$ cat src/rtl/coeff_bank_regfile.sv
// -----------------------------------------------------------------------------
// coeff_bank_regfile
//   APB register file holding NUM_BANKS banks of BANK_DEPTH signed coefficients.
//   Software writes a shadow copy; a COMMIT write copies the selected banks to
//   the active copy that drives the filter datapath, all at one clock edge.
//
//   Address map (CB = NUM_BANKS*BANK_DEPTH):
//     0..CB-1  shadow coefficient b*BANK_DEPTH+k (read sign-extended)
//     CB       COMMIT  (W: bank mask, R: 0)
//     CB+1     ENABLE  (RW, drives BANK_EN)
//     CB+2     STATUS  (RO, sticky "bank committed since reset")
//     CB+3     LOCK    (only with COEFF_LOCK_EN)
//     others   invalid: PSLVERR=1, read pattern 0xAAAA...
//
//   Optional feature macro: COEFF_LOCK_EN
//     defined   - LOCK[0]=1 blocks coefficient and COMMIT writes (PSLVERR=1).
//     undefined - LOCK reads 0, writes accepted with OKAY and ignored.
//
//   Ports:
//     clk, rst          clock, asynchronous active-high reset
//     PSEL, PENABLE,
//     PWRITE, PADDR,
//     PWDATA            APB request
//     PRDATA, PREADY,
//     PSLVERR           APB response (registered, valid only in ACCESS)
//     COEFF_OUT         active coefficients, flattened
//     BANK_VLD          one-cycle pulse per committed bank
//     BANK_EN           per-bank enable
// -----------------------------------------------------------------------------
module coeff_bank_regfile #(
  parameter int ADDR_WIDTH  = 7,
  parameter int DATA_WIDTH  = 32,
  parameter int COEFF_WIDTH = 20,
  parameter int NUM_BANKS   = 4,
  parameter int BANK_DEPTH  = 8
) (
  input  logic                                      clk,
  input  logic                                      rst,
  input  logic                                      PSEL,
  input  logic                                      PENABLE,
  input  logic                                      PWRITE,
  input  logic [ADDR_WIDTH-1:0]                     PADDR,
  input  logic [DATA_WIDTH-1:0]                     PWDATA,
  output logic [DATA_WIDTH-1:0]                     PRDATA,
  output logic                                      PREADY,
  output logic                                      PSLVERR,
  output logic [NUM_BANKS*BANK_DEPTH*COEFF_WIDTH-1:0] COEFF_OUT,
  output logic [NUM_BANKS-1:0]                      BANK_VLD,
  output logic [NUM_BANKS-1:0]                      BANK_EN
);

  localparam int CB          = NUM_BANKS * BANK_DEPTH;
  localparam int IDX_W       = (CB > 1) ? $clog2(CB) : 1;
  localparam int ADDR_COMMIT = CB;
  localparam int ADDR_ENABLE = CB + 1;
  localparam int ADDR_STATUS = CB + 2;
  localparam int ADDR_LOCK   = CB + 3;

  typedef enum logic [1:0] {
    ST_IDLE   = 2'd0,
    ST_SETUP  = 2'd1,
    ST_ACCESS = 2'd2
  } apb_state_e;

  apb_state_e               state_r;
  logic [COEFF_WIDTH-1:0]   shadow_r [CB];
  logic [COEFF_WIDTH-1:0]   active_r [CB];
  logic [NUM_BANKS-1:0]     enable_r;
  logic [NUM_BANKS-1:0]     status_r;
  logic [NUM_BANKS-1:0]     bank_vld_r;
  logic [DATA_WIDTH-1:0]    prdata_r;
  logic                     pready_r;
  logic                     pslverr_r;

  // Write intent captured on entry to ACCESS, applied at the edge ending it.
  logic                     wr_coeff_r;
  logic                     wr_commit_r;
  logic                     wr_enable_r;
  logic [IDX_W-1:0]         idx_r;
  logic [DATA_WIDTH-1:0]    wdata_r;

  logic [31:0]              paddr_ext_s;
  logic [IDX_W-1:0]         idx_s;
  logic                     is_coeff_s;
  logic                     is_commit_s;
  logic                     is_enable_s;
  logic                     is_status_s;
  logic                     is_lock_s;
  logic                     invalid_s;
  logic                     locked_s;
  logic                     err_s;
  logic [DATA_WIDTH-1:0]    rdata_s;
  logic                     in_access_s;
  logic                     unused_ok_s;

`ifdef COEFF_LOCK_EN
  logic                     lock_r;
  logic                     wr_lock_r;
`endif

  // Address decode, error classification and read mux on the live APB request.
  always_comb begin
    paddr_ext_s = 32'(PADDR);
    idx_s       = PADDR[IDX_W-1:0];
    is_coeff_s  = (paddr_ext_s < 32'(CB));
    is_commit_s = (paddr_ext_s == 32'(ADDR_COMMIT));
    is_enable_s = (paddr_ext_s == 32'(ADDR_ENABLE));
    is_status_s = (paddr_ext_s == 32'(ADDR_STATUS));
    is_lock_s   = (paddr_ext_s == 32'(ADDR_LOCK));
    invalid_s   = (paddr_ext_s > 32'(ADDR_LOCK));
`ifdef COEFF_LOCK_EN
    locked_s    = lock_r;
`else
    locked_s    = 1'b0;
`endif
    err_s = invalid_s
          | (PWRITE & is_status_s)
          | (PWRITE & locked_s & (is_coeff_s | is_commit_s));

    rdata_s = {DATA_WIDTH{1'b0}};
    if (is_coeff_s) begin
      rdata_s = DATA_WIDTH'($signed(shadow_r[idx_s]));
    end else if (is_enable_s) begin
      rdata_s = DATA_WIDTH'(enable_r);
    end else if (is_status_s) begin
      rdata_s = DATA_WIDTH'(status_r);
    end else if (is_lock_s) begin
`ifdef COEFF_LOCK_EN
      rdata_s = DATA_WIDTH'(lock_r);
`else
      rdata_s = {DATA_WIDTH{1'b0}};
`endif
    end else if (invalid_s) begin
      rdata_s = {(DATA_WIDTH/2){2'b10}};
    end else begin
      // COMMIT reads as zero.
      rdata_s = {DATA_WIDTH{1'b0}};
    end
  end

  assign in_access_s = (state_r == ST_ACCESS);
  // Only the low bits of the write data are ever stored; the rest is don't-care.
  assign unused_ok_s = ^wdata_r;

  // APB state machine with registered response; write intent latched on SETUP->ACCESS.
  always_ff @(posedge clk or posedge rst) begin
    if (rst) begin
      state_r     <= ST_IDLE;
      pready_r    <= 1'b0;
      pslverr_r   <= 1'b0;
      prdata_r    <= {DATA_WIDTH{1'b0}};
      wr_coeff_r  <= 1'b0;
      wr_commit_r <= 1'b0;
      wr_enable_r <= 1'b0;
      idx_r       <= {IDX_W{1'b0}};
      wdata_r     <= {DATA_WIDTH{1'b0}};
`ifdef COEFF_LOCK_EN
      wr_lock_r   <= 1'b0;
`endif
    end else begin
      pready_r    <= 1'b0;
      pslverr_r   <= 1'b0;
      prdata_r    <= {DATA_WIDTH{1'b0}};
      wr_coeff_r  <= 1'b0;
      wr_commit_r <= 1'b0;
      wr_enable_r <= 1'b0;
`ifdef COEFF_LOCK_EN
      wr_lock_r   <= 1'b0;
`endif
      case (state_r)
        ST_IDLE: begin
          if (PSEL && !PENABLE) begin
            state_r <= ST_SETUP;
          end else begin
            state_r <= ST_IDLE;
          end
        end
        ST_SETUP: begin
          if (!PSEL) begin
            // Master abandoned the transfer: nothing is latched.
            state_r <= ST_IDLE;
          end else if (PENABLE) begin
            state_r     <= ST_ACCESS;
            pready_r    <= 1'b1;
            pslverr_r   <= err_s;
            prdata_r    <= PWRITE ? {DATA_WIDTH{1'b0}} : rdata_s;
            wr_coeff_r  <= PWRITE & ~err_s & is_coeff_s;
            wr_commit_r <= PWRITE & ~err_s & is_commit_s;
            wr_enable_r <= PWRITE & ~err_s & is_enable_s;
            idx_r       <= idx_s;
            wdata_r     <= PWDATA;
`ifdef COEFF_LOCK_EN
            wr_lock_r   <= PWRITE & ~err_s & is_lock_s;
`endif
          end else begin
            state_r <= ST_SETUP;
          end
        end
        ST_ACCESS: begin
          state_r <= ST_IDLE;
        end
        default: begin
          state_r <= ST_IDLE;
        end
      endcase
    end
  end

  // Register writes and bank commit, performed at the edge that ends ACCESS.
  always_ff @(posedge clk or posedge rst) begin
    if (rst) begin
      for (int i = 0; i < CB; i++) begin
        shadow_r[i] <= {COEFF_WIDTH{1'b0}};
        active_r[i] <= {COEFF_WIDTH{1'b0}};
      end
      enable_r   <= {NUM_BANKS{1'b0}};
      status_r   <= {NUM_BANKS{1'b0}};
      bank_vld_r <= {NUM_BANKS{1'b0}};
`ifdef COEFF_LOCK_EN
      lock_r     <= 1'b0;
`endif
    end else begin
      bank_vld_r <= {NUM_BANKS{1'b0}};
      if (in_access_s && wr_coeff_r) begin
        shadow_r[idx_r] <= wdata_r[COEFF_WIDTH-1:0];
      end
      if (in_access_s && wr_enable_r) begin
        enable_r <= wdata_r[NUM_BANKS-1:0];
      end
      if (in_access_s && wr_commit_r) begin
        // Mask bits above NUM_BANKS are simply never looked at.
        bank_vld_r <= wdata_r[NUM_BANKS-1:0];
        status_r   <= status_r | wdata_r[NUM_BANKS-1:0];
        for (int b = 0; b < NUM_BANKS; b++) begin
          if (wdata_r[b]) begin
            for (int k = 0; k < BANK_DEPTH; k++) begin
              active_r[b*BANK_DEPTH+k] <= shadow_r[b*BANK_DEPTH+k];
            end
          end
        end
      end
`ifdef COEFF_LOCK_EN
      if (in_access_s && wr_lock_r) begin
        lock_r <= wdata_r[0];
      end
`endif
    end
  end

  genvar gi;
  generate
    for (gi = 0; gi < CB; gi++) begin : g_coeff_out
      assign COEFF_OUT[gi*COEFF_WIDTH +: COEFF_WIDTH] = active_r[gi];
    end
  endgenerate

  assign PRDATA   = prdata_r;
  assign PREADY   = pready_r;
  assign PSLVERR  = pslverr_r;
  assign BANK_VLD = bank_vld_r;
  assign BANK_EN  = enable_r;

endmodule
$ cat config.mk
export PLATFORM = ihp-sg13g2
export DESIGN_NAME = coeff_bank_regfile
export DESIGN_NICKNAME = d
export VERILOG_FILES = /design/src/rtl/coeff_bank_regfile.sv
export SDC_FILE = /design/constraint.sdc
export NUM_CORES = 2
export LEC_CHECK = 0
export ABC_AREA = 0
export BUFFER_PORTS_ARGS = -buffer_cell sg13g2_buf_2
export CORE_UTILIZATION = 57
export CTS_CLUSTER_SIZE = 8
export DETAILED_ROUTE_END_ITERATION = 10
export HOLD_SLACK_MARGIN = 0.15
export PLACE_DENSITY = 0.9
export SYNTH_ARGS = -nofsm -noshare
export SYNTH_HDL_FRONTEND = slang
export SYNTH_SLANG_ARGS = --single-unit
$ cat constraint.sdc
create_clock -name clk -period 38.2 [get_ports clk]
set_clock_uncertainty 0.2 [all_clocks]
set_input_delay 7.64 -clock clk [delete_from_list [all_inputs] [get_ports clk]]
set_output_delay 7.64 -clock clk [all_outputs]
set_load 0.02 [all_outputs]
==> impl_metrics.json <==
{
  "fp.dieW_um": 462,
  "dp_hpwl_um": 192000,
  "clk_pin_slew_ns": 0.03,
  "synthFlopType": "dfrbpq_1",
  "wire_per_inst_um": 56.7,
  "fanout_violations": 1,
  "fp-row-count": 112,
  "period_minus_slack_ns": 10.59,
  "crit_type": "in -> async",
  "drv_slew": 0,
  "fmax_mhz": 94.5,
  "numPortBuffers": 713,
  "coreArea_um2": 181000,
  "ctsHtreeMaxLevel": 5,
  "synth_xor_area_frac": 0,
  "path_max_fanout": 8,
  "cap_violations": 0,
  "hold_depth": 1,
  "yosys-top-cells-area": "dfrbpq_1 63%, mux2_1 24%, mux4_1 6.0%, buf_8 2.4%, buf_4 1.1%",
  "worst_slack_ns": 27.61,
  "p_per_area_nw_per_um2": 25.0,
  "cp-start-kind": "primary input",
  "peakVddDrop_v": 0.000628,
  "grt_pass1_vias": 42600,
  "cts_max_path_buffers": 4,
  "pin_count": 726,
  "p_leak_nw": 4340,
  "wl_metal2_um": 162000,
  "finalWeightedCongestion": 0.593,
  "status": "finished with violations",
  "place_ws_ns": 27.25,
  "antenna_found_initial": 1,
  "root_buffer": "buf_16",
  "synth_top_area_cell": "dfrbpq_1",
  "post-route-drc-count": 0,
  "placedCellCount": 4409,
  "dr_wl_metal3_um": 128000,
  "ys_warn_count": 1,
  "relSlewSlack": 0.520,
  "antennaDiodeCount": 0,
  "nNetsFinal": 5607,
  "reg2reg_depth": 13,
  "synth.area.mux_share": 0.297,
  "wl_um": 316000,
  "cts_tree": "done",
  "ys_types": 35,
  "fp.dieH_um": 462,
  "rsz0062_at_grt": "no",
  "crit_required_ns": 38.23,
  "hp-class": "reg -> reg",
  "arrival_ns": 10.61,
  "grt_pass1_wl_um": 435000,
  "ant_nets": 0,
  "hold_violations": 0,
  "seq_area_frac_synth": 0.632,
  "wl_metal4_um": 24400,
  "synth_compound_area_frac": 0.00582,
  "firstDrtPassIters": 5,
  "tightest_slew_ns": 1.20,
  "cts_buffers": 217,
  "synthCells": 3464,
  "cp-end-kind": "asynchronous set/reset pin",
  "syn-num-nets": 3508,
  "whs_ns": 0.139,
  "violations": "max-fanout violations",
  "overflow": 0,
  "via_per_inst": 7.68,
  "num_vias": 42800,
  "ys_ff_latch": 1344,
  "period_share": 0.277,
  "synth_comb_area_leader": "multiplexers",
  "synth_area_um2": 104000,
  "synth_most_common_cell": "mux2_1",
  "area_growth_syn_to_layout_pct": 29.9,
  "avgSynthCellArea_um2": 30.1,
  "layout-drive-gt1-share": 0.176,
  "setup_violations": 0,
  "die_area_um2": 214000,
  "clkLatencyLatePin_ns": 0.43,
  "grt_max_degree": 17,
  "clock-sinks": 1344,
  "synthSimpleGateAreaFrac": 0.0175,
  "utilization": 0.748,
  "yosysTopAreaCellShare": 0.632,
  "initial_core_util": 0.576,
  "drt_iter0_markers": 4073,
  "final_cells": 5569,
  "taps": 0,
  "track_usage": 0.184,
  "synth_commonest_cells": "1359 x mux2_1, 1344 x dfrbpq_1, 165 x mux4_1, 113 x buf_1, 108 x buf_8",
  "tns_ns": 0
}
[layer usage]
layer,part of all wire,vias to the layer above,GRT usage
Metal3,0.40,2384,0.262
Metal2,0.51,22300,0.468
Metal1,-,18000,-
Metal4,0.077,64,0.0248
Metal5,0.0050,-,0.00279
[worst paths after layout]
| path | to | slack [ns] | start |
|---|---|---|---|
| max reg2reg | COEFF_OUT[320]$_DFFE_PP0P_ | 34.27 | PREADY$_DFF_PP0_ |
| min reg2reg | COEFF_OUT[604]$_DFFE_PP0P_ | 0.14 | COEFF_OUT[604]$_DFFE_PP0P_ |
| min | COEFF_OUT[604]$_DFFE_PP0P_ | 0.14 | COEFF_OUT[604]$_DFFE_PP0P_ |
| max in group clk | PRDATA[3]$_DFF_PP0_ | 27.71 | PADDR[0] |
| max | shadow_r[348]$_DFFE_PP0P_ | 27.61 | rst |
| min in group asynchronous | COEFF_OUT[492]$_DFFE_PP0P_ | 7.51 | rst |
[what timing repair did]
item	CTS	global route
setup buffers	0	0
hold buffers	928	7
resized for setup	0	0
hold endpoints to repair	847	7
[registers in the layout (all words and copies together) (netlist names)]
| register | cells |
|---|---|
| state_r | 1 |
| BANK_EN | 4 |
| COEFF_OUT | 640 |
| wdata_r | 20 |
| wr_enable_r | 1 |
| status_r | 4 |
| wr_coeff_r | 1 |
| PREADY | 1 |
| PSLVERR | 1 |
| PRDATA | 21 |
| wr_commit_r | 1 |
| idx_r | 5 |
| BANK_VLD | 4 |
| shadow_r | 640 |
[cell usage in the layout, fill, tap and decap left out, types with 12 or more instances in the layout]
cell and count:
o21ai_1 32, dlygate4sd3_1 935, or2_1 12, a21oi_1 12, mux2_1 1359, buf_2 713, mux4_1 165, inv_1 14
nand2_1 22, buf_1 563, nor2b_1 12, buf_16 225, nand3_1 21, dfrbpq_1 1344, nor2_2 23, nand2b_1 20
nor2_1 24
[metrics by stage]
step	power, mW	instance area [µm²]
after floorplan	2.14	104000
after global placement	2.05	110000
after detailed placement	2.06	110000
after CTS	3.33	135000
after global routing	3.42	135000
final	3.38	135000
[worst max-delay path: stages]
cell	delay (ns)
buf_2	0.06
inv_1	0.04
buf_1	0.23
buf_1	0.29
buf_1	0.30
buf_1	0.24
buf_1	0.26
buf_1	0.27
buf_1	0.23
buf_1	0.24
buf_1	0.26
buf_1	0.26
buf_1	0.28
[power breakdown]
group	switching (mW)	internal [mW]
sequential	0.0116	1.91
clock	0.468	0.857
combinational	0.0880	0.0363
[cell families after synthesis]
logic type	Yosys count
AO/OA/AOI/OAI	59
buffers and inverters	347
flip-flops	1344
multiplexers	1524
AND/OR/NAND/NOR	190
[cell type report]
class / instances / area (µm²)
sequential: 1344 / 65800
fill: 5707 / 45500
multi-input combinational: 1773 / 33400
timing repair buffer: 2211 / 25800
clock buffer: 225 / 10200
inverter: 16 / 90.7
Power figures use the tool's default switching activity.
